[config.mk]
export PLATFORM = ihp-sg13g2
export DESIGN_NAME = sphere3_seq_driver
export DESIGN_NICKNAME = d
export VERILOG_FILES = /design/src/rtl/sphere3_seq_driver.sv
export SDC_FILE = /design/constraint.sdc
export NUM_CORES = 1
export LEC_CHECK = 0
export BUFFER_PORTS_ARGS = -buffer_cell sg13g2_buf_2
export CAP_MARGIN = 10
export CORE_MARGIN = 20
export CORE_UTILIZATION = 51
export DETAILED_ROUTE_END_ITERATION = 6
export PLACE_DENSITY = 0.79
export SKIP_CTS_REPAIR_TIMING = 1
export SYNTH_ARGS = -nofsm -noshare
export SYNTH_HDL_FRONTEND = slang
export SYNTH_SLANG_ARGS = --single-unit
[constraint.sdc]
create_clock -name clk -period 10.2 [get_ports clk]
set_input_delay 2.04 -clock clk [delete_from_list [all_inputs] [get_ports clk]]
set_output_delay 2.04 -clock clk [all_outputs]
set_load 0.1 [all_outputs]
[src/rtl/sphere3_seq_driver.sv]
// sphere3_seq_driver: walks k over [k_base, k_base+num_points), drives the
// Sphere3 generator handshake one request at a time, and buffers results in a
// 2-entry FIFO presented as a valid/ready stream tagged with k.
module sphere3_seq_driver #(
    parameter int DEPTH = 2
) (
    input  logic        clk,
    input  logic        rst,
    input  logic        run,
    input  logic        abort,
    input  logic [31:0] k_base,
    input  logic [31:0] num_points,
    input  logic [1:0]  base_sel0,
    input  logic [1:0]  base_sel1,
    input  logic [1:0]  base_sel2,
    input  logic        gen_ready,
    input  logic        gen_done,
    input  logic [31:0] gen_x,
    input  logic [31:0] gen_y,
    input  logic [31:0] gen_z,
    input  logic [31:0] gen_w,
    output logic        gen_start,
    output logic [31:0] gen_k,
    output logic [1:0]  gen_base_sel0,
    output logic [1:0]  gen_base_sel1,
    output logic [1:0]  gen_base_sel2,
    output logic        out_valid,
    input  logic        out_ready,
    output logic [31:0] out_x,
    output logic [31:0] out_y,
    output logic [31:0] out_z,
    output logic [31:0] out_w,
    output logic [31:0] out_k,
    output logic        out_last,
    output logic        busy,
    output logic        seq_done,
    output logic [31:0] issued
);

    typedef enum logic [1:0] {IDLE, ISSUE, WAIT, DRAIN} state_t;

    typedef struct packed {
        logic [31:0] x;
        logic [31:0] y;
        logic [31:0] z;
        logic [31:0] w;
        logic [31:0] k;
        logic        last;
    } entry_t;

    // Pointers are single bits, so the buffer is exactly two entries deep.
    localparam logic [1:0] FULL = 2'(DEPTH);

    state_t      state, state_nx;
    logic [31:0] k_base_q, num_q;
    entry_t      buf_q [DEPTH];
    logic        wr_ptr, rd_ptr;
    logic [1:0]  count;
    logic [1:0]  occ;
    logic        in_flight, can_issue, pop;
    logic        do_run, start_zero, start_seq, do_issue, do_push, finish;
    entry_t      head;

    // A request counts against buffer space from gen_start until its result lands.
    assign in_flight = (state == WAIT);
    assign occ       = count + {1'b0, in_flight};
    assign can_issue = gen_ready && (occ < FULL);
    assign out_valid = (count != 2'd0);
    assign pop       = out_valid && out_ready;
    assign do_run    = start_zero || start_seq;

    assign head      = buf_q[rd_ptr];
    assign out_x     = head.x;
    assign out_y     = head.y;
    assign out_z     = head.z;
    assign out_w     = head.w;
    assign out_k     = head.k;
    assign out_last  = head.last;

    // State register.
    always_ff @(posedge clk or posedge rst) begin
        if (rst) state <= IDLE;
        else     state <= state_nx;
    end

    // Next-state and control strobes; abort overrides everything.
    always_comb begin
        state_nx   = state;
        start_zero = 1'b0;
        start_seq  = 1'b0;
        do_issue   = 1'b0;
        do_push    = 1'b0;
        finish     = 1'b0;
        if (abort) begin
            state_nx = IDLE;
        end else begin
            case (state)
                IDLE: begin
                    if (run) begin
                        if (num_points == 32'd0) begin
                            start_zero = 1'b1;
                        end else begin
                            start_seq = 1'b1;
                            state_nx  = ISSUE;
                        end
                    end
                end
                ISSUE: begin
                    if (can_issue) begin
                        do_issue = 1'b1;
                        state_nx = WAIT;
                    end
                end
                WAIT: begin
                    if (gen_done) begin
                        do_push  = 1'b1;
                        state_nx = (issued < num_q) ? ISSUE : DRAIN;
                    end
                end
                DRAIN: begin
                    if (count == 2'd0 || (count == 2'd1 && pop)) begin
                        finish   = 1'b1;
                        state_nx = IDLE;
                    end
                end
                default: state_nx = IDLE;
            endcase
        end
    end

    // Configuration, issue counter and handshake outputs.
    always_ff @(posedge clk or posedge rst) begin
        if (rst) begin
            k_base_q      <= '0;
            num_q         <= '0;
            gen_base_sel0 <= '0;
            gen_base_sel1 <= '0;
            gen_base_sel2 <= '0;
            gen_k         <= '0;
            gen_start     <= 1'b0;
            issued        <= '0;
            busy          <= 1'b0;
            seq_done      <= 1'b0;
        end else if (abort) begin
            gen_start <= 1'b0;
            issued    <= '0;
            busy      <= 1'b0;
            seq_done  <= 1'b0;
        end else begin
            gen_start <= do_issue;
            seq_done  <= start_zero || finish;
            if (do_run) begin
                k_base_q      <= k_base;
                num_q         <= num_points;
                gen_base_sel0 <= base_sel0;
                gen_base_sel1 <= base_sel1;
                gen_base_sel2 <= base_sel2;
                issued        <= '0;
                busy          <= start_seq;
            end
            if (do_issue) begin
                gen_k  <= k_base_q + issued;
                issued <= issued + 32'd1;
            end
            if (finish) busy <= 1'b0;
        end
    end

    // Result FIFO: push on captured gen_done, pop on stream handshake, flush on abort.
    always_ff @(posedge clk or posedge rst) begin
        if (rst) begin
            for (int i = 0; i < DEPTH; i++) buf_q[i] <= '0;
            wr_ptr <= 1'b0;
            rd_ptr <= 1'b0;
            count  <= '0;
        end else if (abort) begin
            wr_ptr <= 1'b0;
            rd_ptr <= 1'b0;
            count  <= '0;
        end else begin
            if (do_push) begin
                buf_q[wr_ptr] <= '{x: gen_x, y: gen_y, z: gen_z, w: gen_w,
                                   k: gen_k, last: (issued == num_q)};
                wr_ptr        <= ~wr_ptr;
            end
            if (pop) rd_ptr <= ~rd_ptr;
            count <= count + {1'b0, do_push} - {1'b0, pop};
        end
    end

endmodule

==> metrics.cfg, run 1 <==
[run_status]
status = complete, but fails checks
violations = fanout limit

[synth]
synth_area_sq_mm = 0.0401
ys_seq_area_frac = 0.568
yosysTopAreaCell = dfrbpq_1
synth-seq-cells = 465
synthTopCellsByArea = dfrbpq_1, mux2_1, xnor2_1, buf_1, o21ai_1
synth.avg_cell_area_sq_um = 22.6
synthMostInstantiatedCell = mux2_1
synth_top_area_frac = 0.568
ys.flop_type = dfrbpq_1
ys_warn_count = 1
synth_common_cells = mux2_1, dfrbpq_1, buf_1
synth_cells = 1775
synthDistinctLibCells = 33
syn_nets = 1980

[setup_path]
crit_path_end_kind = output port
path_buf_inv = 6
slowest_stage = dfrbpq_1
cp_top_family = buffers and inverters
cp_max_fo = 8
cp_cell_sequence = buf_1, buf_1, buf_1, buf_1, buf_1, mux2_1, buf_2
cpPeakStageDelay_ns = 0.31
criticalPathCategory = reg2out
required_ns = 8.16
cp_data_arrival_time_ns = 2.19
cp_common_cell = buf_1
setup.worst_path.start_class = register

[sta]
finalSetupTns_ns = 0
drv_fanout = 1
fin_ws_ns = 5.97
rsz0062_at_grt = no
max_freq_mhz = 237
finalSetupViolations = 0
fin_skew_ns = 0.00949
slew_headroom = 0.807
finalMaxSlewViolations = 0
finalCritPeriodShare = 0.414
tightest_slew_ns = 0.483
period_minus_slack_ns = 4.23
hold_viol_final = 0

[floorplanning]
die_y_um = 320
core_area_sq_mm = 0.0772
fp-row-count = 73
die-area_sq_mm = 0.103
start_util = 0.520
die_x_um = 320
ios = 440
nWellTaps = 0

[drt]
drt_wl_total_um = 84400
drc = 0
final_antenna_net_count = 0
wl_metal4_um = 2220
drtPass1Iterations = 4
wl_per_cell_um = 36.0
drt_iter0_drc = 703
vias = 15300
wl_metal2_um = 43400
vias_per_cell = 6.55
route.metal3.wl_um = 38700
top_layer_used = Metal5

[place]
io_buffers = 439
hpwlAfterDp_um = 67500
place_congestion = 0.582
placed_area_sq_mm = 0.0442
place_ws_ns = 5.92
dp_cells = 2259

[power]
ir_worst_vdd_mv = 3.64
power.total_w = 0.00519
p_leak_nw = 2220
p_per_area_mw_per_mm2 = 108

[finish]
final_cells = 2342
final_area_sq_mm = 0.0479
antennaDiodeCount = 0
drive_above_1_share = 0.226
num-nets-final = 2542
area_growth_pct = 19.5
fill_cells = 3493

[global_route]
grt_first_pass_wirelength_um = 125000
grtUsageTotal = 0.105
grt_max_degree = 17
antenna_found_initial = 0
overflow = 0
grt_pass1_vias = 16200

[clock_tree]
clock_latency_ns = 0.32
htreeDepth = 4
clockBufferDepth = 3
cts_buffers = 76
cts_tree = done
cts.clk_slew.worst_paths_ns = 0.02
cts-root-buf = buf_16
cts.sinks = 465

[hold_path]
hold_class = reg2reg

[job]
max_cap_violations = 0

worst min-delay path, stage by stage (launching register included):
cell	delay, ns
dfrbpq_1	0.18
nand2_1	0.04
o21ai_1	0.04
flip-flops by register name, indices dropped and copies added, names as in the netlist:
| register | cells |
|---|---|
| wr_ptr | 1 |
| gen_base_sel1 | 2 |
| buf_q | 322 |
| num_q | 32 |
| count | 2 |
| state | 2 |
| gen_k | 32 |
| rd_ptr | 1 |
| gen_base_sel0 | 2 |
| gen_start | 1 |
| seq_done | 1 |
| k_base_q | 32 |
| busy | 1 |
| gen_base_sel2 | 2 |
| issued | 32 |
through the flow:
stage,utilization,hold WS [ns]
floorplan,-,0.262
global placement,0.573,0.275
detailed placement,0.573,0.282
CTS,0.621,0.289
global route,0.621,0.315
finish,0.621,0.285
power by group:
group          switching, W  internal (W)
Sequential        0.0000991       0.00267
Combinational      0.000493      0.000201
Clock              0.000557       0.00117
metal layers:
| metal | vias to the layer above | track usage |
|---|---|---|
| Metal3 | 348 | 0.173 |
| Metal5 | - | 0 |
| Metal2 | 7286 | 0.253 |
| Metal4 | 5 | 0.00195 |
| Metal1 | 7695 | - |
worst paths after layout:
check,startpoint,slack (ns),cells past startpoint,end
max,rd_ptr$_DFFE_PP0P_,5.97,7,out_z[23]
min,buf_q[161]$_DFFE_PP0P_,0.29,2,buf_q[161]$_DFFE_PP0P_
max reg2reg,state[1]$_DFFE_PP0P_,7.52,10,buf_q[277]$_DFFE_PP0P_
min reg2reg,buf_q[161]$_DFFE_PP0P_,0.29,2,buf_q[161]$_DFFE_PP0P_
max in group asynchronous,rst,6.60,9,num_q[25]$_DFFE_PP0P_
min in group asynchronous,rst,2.01,2,buf_q[142]$_DFFE_PP0P_
cell type report:
type / count / area [sq um] / share of cell area
timing repair buffer: 631 / 5380 / 0.112
inverter: 37 / 201 / 0.00420
clock buffer: 82 / 3720 / 0.0776
multi-input combinational: 1126 / 15900 / 0.331
sequential: 465 / 22800 / 0.475
clock inverter: 1 / 5.44 / 0.000114
cells in the final DEF (no fill, tap or decap), types with 7 or more instances in the layout:
cell,netlist,routed
nor2b_1,24,24
nand3b_1,7,7
nand2b_1,28,28
buf_2,19,439
mux2_1,552,552
o21ai_1,77,77
a21o_1,7,7
nand4_1,15,15
buf_1,109,192
a21oi_1,40,40
buf_16,0,82
nor2_1,70,70
nor3_1,11,11
xnor2_1,61,61
nand3_1,25,25
inv_1,37,38
nor4_1,14,14
or2_1,9,9
nand2_1,80,80
dfrbpq_1,465,465
xor2_1,48,48
and2_1,15,15
a221oi_1,14,14
cells by family after synthesis:
kind of cell | after synthesis | share of synthesized area
AOI/OAI and AO/OA | 147 | 0.0366
and+or+nand+nor | 318 | 0.0696
muxes | 552 | 0.250
DFF | 465 | 0.568
buffers and inverters | 184 | 0.0368
xor gates and xnor gates | 109 | 0.0394
No activity file was read; power rests on OpenSTA's default activity.
==> run 2, diff against run 1 <==
CORE_UTILIZATION = 56   (was 51)
PLACE_DENSITY = 0.82   (was 0.79)
clock period = 3.9 ns   (was 10.2 ns; I/O delays follow)
==> run 2 against run 1 <==
Effect of this change:
- the run still ends with fanout limit unresolved
- hold slack lost 0.0021 ns
- critical path depth shrank 2
- count of clock-buffer cells in the layout is the same
- non-clock buffer count grew 10
- sequential share of layout area shrank 0.059 points
- largest power group unchanged
- highest routed layer is now Metal4
==> metrics.cfg, run 2 (same netlist as run 1, synthesis figures left out) <==
[place]
place_ws_ns = 1.03  ; -4.89 ns
place_congestion = 0.576  ; -1.0%
hpwlAfterDp_um = 66800  ; -1.0%
io_buffers = 439  ; unchanged
dp_cells = 2269  ; +0.44%
placed_area_sq_mm = 0.0443  ; +0.18%

[setup_path]
criticalPathCategory = reg2out
crit_path_end_kind = output port
r2r-end = issued[31]$_DFFE_PP0P_
required_ns = 3.12  ; -5.04 ns
cp_common_cell = buf_1
crit_path_start = rd_ptr$_DFFE_PP0P_
ff2ff_path_depth = 11  ; +1
cp_cell_sequence = buf_1, buf_1, buf_1, mux2_1, buf_2
r2r_setup_slack_ns = 1.51  ; -6.01 ns
setup.worst_path.start_class = register
cp_data_arrival_time_ns = 1.91  ; -0.28 ns
cpPeakStageDelay_ns = 0.28  ; -0.03 ns
cp-endpoint = out_x[0]
cp_max_fo = 8  ; unchanged
reg2reg_from = count[1]$_DFF_PP0_
slowest_stage = dfrbpq_1

[global_route]
antenna_found_initial = 0  ; unchanged
grt_first_pass_wirelength_um = 125000  ; +0.40%
grt_max_degree = 17  ; unchanged
overflow = 0  ; unchanged
grtUsageTotal = 0.114  ; +0.00863
grt_pass1_vias = 16400  ; +1.5%

[sta]
drv_fanout = 1  ; unchanged
max_freq_mhz = 372
period_minus_slack_ns = 2.69
hold_viol_final = 0  ; unchanged
rsz0062_at_grt = no
finalCritPeriodShare = 0.690
finalMaxSlewViolations = 0  ; unchanged
finalSetupTns_ns = 0  ; unchanged
slew_headroom = 0.814  ; +0.00673
finalSetupViolations = 0  ; unchanged
fin_ws_ns = 1.21  ; -4.76 ns
tightest_slew_ns = 0.466  ; -0.0169 ns
fin_skew_ns = 0.0240  ; +0.0145 ns

[finish]
mostFrequentLayoutCells = mux2_1, dfrbpq_1, buf_2, buf_1, buf_16
final_common_cell = mux2_1
area_growth_pct = 19.7
top_register = buf_q
num-nets-final = 2552  ; +0.39%
final_area_sq_mm = 0.0480  ; +0.12%
antennaDiodeCount = 0  ; unchanged
drive_above_1_share = 0.226  ; +0.000315
final_cells = 2352  ; +0.43%
largest_reg_flops = 322  ; unchanged

[power]
p_clk_frac = 0.331  ; -0.002
p_int_w = 0.0105  ; +160%
p_sw_w = 0.00300  ; +160%
pwr-share-comb = 0.134  ; about the same
switching_share = 0.222  ; about the same
p_leak_nw = 1830  ; -18%
ir_worst_vdd_mv = 4.15  ; +14%
p_per_area_mw_per_mm2 = 282  ; +160%
p_seq_frac = 0.534  ; about the same

[clock_tree]
cts.sinks = 465  ; unchanged
cts_buffers = 76  ; unchanged
cts_tree = done
htreeDepth = 4  ; unchanged
clockBufferDepth = 3  ; unchanged
clock_latency_ns = 0.42  ; +0.10 ns
cts.clk_slew.worst_paths_ns = 0.02  ; about the same
cts-root-buf = buf_8

[drt]
wl_per_cell_um = 36.0  ; -0.15%
vias_per_cell = 6.57  ; +0.33%
drc = 0  ; unchanged
drt_iter0_drc = 769  ; +9.4%
vias = 15500  ; +0.76%
drtPass1Iterations = 5  ; +1
drt_wl_total_um = 84600  ; +0.27%
final_antenna_net_count = 0  ; unchanged

[floorplanning]
ios = 440  ; unchanged
start_util = 0.567  ; +0.0476
core_area_sq_mm = 0.0707  ; -8.4%
die_x_um = 308  ; -4.0%
die_y_um = 308  ; -4.0%
fp-row-count = 70  ; -4.1%
nWellTaps = 0  ; unchanged
die-area_sq_mm = 0.0946  ; -7.8%

[run_status]
violations = fanout limit
status = complete, but fails checks

[hold_path]
hold_class = reg2reg

[job]
max_cap_violations = 0  ; unchanged

[run 2: cell types whose count changed in the layout (fill, tap and decap cells not counted), sizes merged]
cell	delta
buf	+10
[run 2: per-stage QoR]
step | utilization | hold WS [ns] | power, W
after global placement | 0.626 | 0.271 | 0.00905
after CTS | 0.679 | 0.286 | 0.0136
after global routing | 0.679 | 0.259 | 0.0139
final | 0.679 | 0.283 | 0.0135
after detailed placement | 0.626 | 0.279 | 0.00909
after floorplan | - | 0.262 | 0.00861
[run 2: worst max-delay path, delay by kind of cell (launching register included)]
kind	cells	cell delay (ns)
buffers and inverters	4	0.98
muxes	1	0.24
DFF	1	0.28
[run 2: power by group through the flow]
stage / combinational, W / clock (W) / sequential, W
6_report: 0.00182 / 0.00449 / 0.00723
5_1_grt: 0.00190 / 0.00468 / 0.00727
4_1_cts: 0.00182 / 0.00450 / 0.00723
3_5_place_dp: 0.00181 / 0 / 0.00728
3_3_place_gp: 0.00179 / 0 / 0.00726
2_1_floorplan: 0.00102 / 0 / 0.00760
[run 2: worst min path at each step]
stage,start,end,slack (ns),cells past startpoint
after floorplan,buf_q[161]$_DFFE_PP0P_,buf_q[161]$_DFFE_PP0P_,0.26,2
after CTS,buf_q[161]$_DFFE_PP0P_,buf_q[161]$_DFFE_PP0P_,0.29,2
after global placement,buf_q[0]$_DFFE_PP0P_,buf_q[0]$_DFFE_PP0P_,0.27,2
after detailed placement,buf_q[161]$_DFFE_PP0P_,buf_q[161]$_DFFE_PP0P_,0.28,2
final,buf_q[161]$_DFFE_PP0P_,buf_q[161]$_DFFE_PP0P_,0.28,2
after global routing,gen_k[12]$_DFFE_PP0P_,buf_q[13]$_DFFE_PP0P_,0.26,1
[run 2: area by class of cell]
class | count | area [sq um]
Inverter | 37 | 207
Clock inverter | 1 | 5.44
Clock buffer | 82 | 3700
Timing Repair Buffer | 641 | 5450
Fill cell | 2949 | 22700
Multi-Input combinational cell | 1126 | 15900
Sequential cell | 465 | 22800
[run 2: layer usage]
layer   part of all wire  vias up  GRT usage  wire length, um
Metal5                 0        -          0                0
Metal4             0.034        0    0.00493             2850
Metal3              0.43      314      0.175            36300
Metal2              0.54     7434      0.286            45500
Metal1                 -     7703          -                -
==> run 3, diff against run 2 <==
CORE_UTILIZATION = 51   (was 56)
PLACE_DENSITY = 0.79   (was 0.82)
clock period = 2.29 ns   (was 3.9 ns; I/O delays follow)
==> run 3 against run 2 <==
Effect of this change:
- wire length grew 1.6%
- utilization shrank 4.7 points
- the run still ends with fanout limit unresolved
- die area grew 8.5%
- register-to-register slack lost 1.3 ns
- highest routed layer unchanged
- non-clock buffer count grew 35
- first-iteration DRC count grew 5.6%
- clock skew shrank 0.018 ns
==> metrics.cfg, run 3 (same netlist as run 1, synthesis figures left out) <==
[run_status]
status = complete, but fails checks
violations = fanout limit

[power]
p_leak_nw = 2190  ; +20%
power.total_w = 0.0231  ; +71%
ir_worst_vdd_mv = 7.49  ; +81%
p_per_area_mw_per_mm2 = 474  ; +68%

[setup_path]
cp_max_fo = 7  ; -1
cp_top_family = simple AND/OR/NAND/NOR gates
r2r-end = gen_k[29]$_DFFE_PP0P_
cpPeakStageDelay_ns = 0.29  ; about the same
cp_cell_sequence = xor2_1, and4_1, a221oi_1, nor2b_1, and2_1, a221oi_1, nor3_1, or4_1, a21oi_1, xor2_1, o21ai_1
crit_path_end_kind = register
criticalPathCategory = reg2reg
setup.worst_path.start_class = register
reg2reg_from = issued[16]$_DFFE_PP0P_
r2r_setup_slack_ns = 0.19  ; -1.32 ns
ff2ff_path_depth = 11  ; unchanged
slowest_stage = or4_1
required_ns = 2.48  ; -0.64 ns
path_buf_inv = 0  ; -4
cp_data_arrival_time_ns = 2.29  ; +0.38 ns

[clock_tree]
cts.clk_slew.worst_paths_ns = 0.02  ; about the same
clock_latency_ns = 0.31  ; -0.11 ns
htreeDepth = 4  ; unchanged
cts_tree = done
cts_buffers = 76  ; unchanged
cts.sinks = 465  ; unchanged
cts-root-buf = buf_16
clockBufferDepth = 3  ; unchanged

[sta]
hold_viol_final = 0  ; unchanged
max_freq_mhz = 476
fin_skew_ns = 0.00581  ; -0.0182 ns
finalCritPeriodShare = 0.917
finalSetupViolations = 0  ; unchanged
slew_headroom = 0.874  ; +0.0603
finalMaxSlewViolations = 0  ; unchanged
finalSetupTns_ns = 0  ; unchanged
rsz0062_at_grt = no
hold_ws_ns = 0.282  ; -0.00132 ns
drv_fanout = 1  ; unchanged
tightest_slew_ns = 0.315  ; -0.151 ns
period_minus_slack_ns = 2.10

[drt]
final_antenna_net_count = 0  ; unchanged
vias = 15500  ; +0.53%
drt_wl_total_um = 86000  ; +1.6%
drc = 0  ; unchanged
drtPass1Iterations = 5  ; unchanged
wl_per_cell_um = 36.0  ; +0.14%
vias_per_cell = 6.51  ; -0.94%
drt_iter0_drc = 812  ; +5.6%

[global_route]
overflow = 0  ; unchanged
grt_pass1_vias = 16500  ; +0.52%
grt_use_metal2 = 0.262  ; -0.0242
antenna_found_initial = 0  ; unchanged
grt_first_pass_wirelength_um = 128000  ; +1.8%
grt_max_degree = 17  ; unchanged
use_metal3 = 0.172  ; -0.00321
grtUsageTotal = 0.107  ; -0.00654
busiest_layer = Metal2
use_metal4 = 0.00366  ; -0.00127

[place]
placed_area_sq_mm = 0.0450  ; +1.6%
io_buffers = 439  ; unchanged
hpwlAfterDp_um = 68900  ; +3.1%
place_congestion = 0.584  ; +1.5%

[floorplanning]
start_util = 0.520  ; -0.0476
die-area_sq_mm = 0.103  ; +8.5%
die_x_um = 320  ; +4.2%
die_y_um = 320  ; +4.2%
core_area_sq_mm = 0.0772  ; +9.2%
fp-row-count = 73  ; +4.3%
nWellTaps = 0  ; unchanged
ios = 440  ; unchanged

[hold_path]
holdPathStages = 2  ; unchanged
hold_class = reg2reg
min_to = buf_q[161]$_DFFE_PP0P_
min_from = buf_q[161]$_DFFE_PP0P_

[finish]
fill_cells = 3455  ; +17%
final_common_cell = mux2_1
antennaDiodeCount = 0  ; unchanged
num-nets-final = 2587  ; +1.4%
area_growth_pct = 21.5
final_area_sq_mm = 0.0488  ; +1.6%
top_register = buf_q
drive_above_1_share = 0.240  ; +0.0134
largest_reg_flops = 322  ; unchanged
utilization = 0.631  ; -0.0471
mostFrequentLayoutCells = mux2_1, dfrbpq_1, buf_2, buf_1, buf_16

[job]
max_cap_violations = 0  ; unchanged

==> run 3: cell count changes in the layout (fill, tap and decap cells not counted) <==
cell / before / now
buf_2: 441 / 455
buf_16: 81 / 90
dfrbpq_1: 465 / 457
dfrbpq_2: 0 / 8
buf_8: 1 / 6
buf_4: 0 / 4
buf_1: 200 / 203
inv_4: 1 / 0
inv_8: 0 / 1
==> run 3: final cells by class <==
class                           count  area (sq um)  share of cell area
Timing Repair Buffer              676          6160               0.126
Inverter                           37           214             0.00439
Sequential cell                   465         22800               0.468
Multi-Input combinational cell   1126         15900               0.325
Clock inverter                      1          5.44            0.000112
Clock buffer                       82          3720              0.0763
==> run 3: worst reg2reg max path, delay by kind of cell, from the launching register on <==
family	cells	stage delay, ns
and+or+nand+nor	5	0.85
xor gates and xnor gates	2	0.32
DFF	1	0.27
AOI/OAI and AO/OA	4	0.55
==> run 3: how the worst max path moves through the flow <==
stage,from,to,depth (start not counted)
floorplan,issued[7]$_DFFE_PP0P_,issued[31]$_DFFE_PP0P_,14
global placement,gen_ready,issued[31]$_DFFE_PP0P_,12
detailed placement,gen_ready,issued[31]$_DFFE_PP0P_,12
CTS,rd_ptr$_DFFE_PP0P_,out_w[30],5
global route,k_base_q[3]$_DFFE_PP0P_,gen_k[31]$_DFFE_PP0P_,11
finish,issued[16]$_DFFE_PP0P_,gen_k[29]$_DFFE_PP0P_,11
==> run 3: power by group <==
part / internal, W / switching [W]
sequential: 0.0119 / 0.000429
clock: 0.00520 / 0.00245
combinational: 0.000938 / 0.00222
total: 0.0180 / 0.00510
==> run 3: metrics by stage <==
| stage | instances | setup WS, ns |
|---|---|---|
| finish | 2387 | 0.189 |
| global route | 2387 | 0.00419 |
| CTS | 2386 | 0.114 |
| detailed placement | 2303 | 0.0199 |
| global placement | 2303 | 0.0902 |
| floorplan | 1775 | 0.00690 |
==> run 3: per-layer routing <==
metal | share of wire | routed length [um] | vias up
Metal1 | - | - | 7764
Metal2 | 0.52 | 44700 | 7450
Metal3 | 0.45 | 38800 | 319
Metal4 | 0.029 | 2530 | 0
Metal5 | 0 | 0 | -
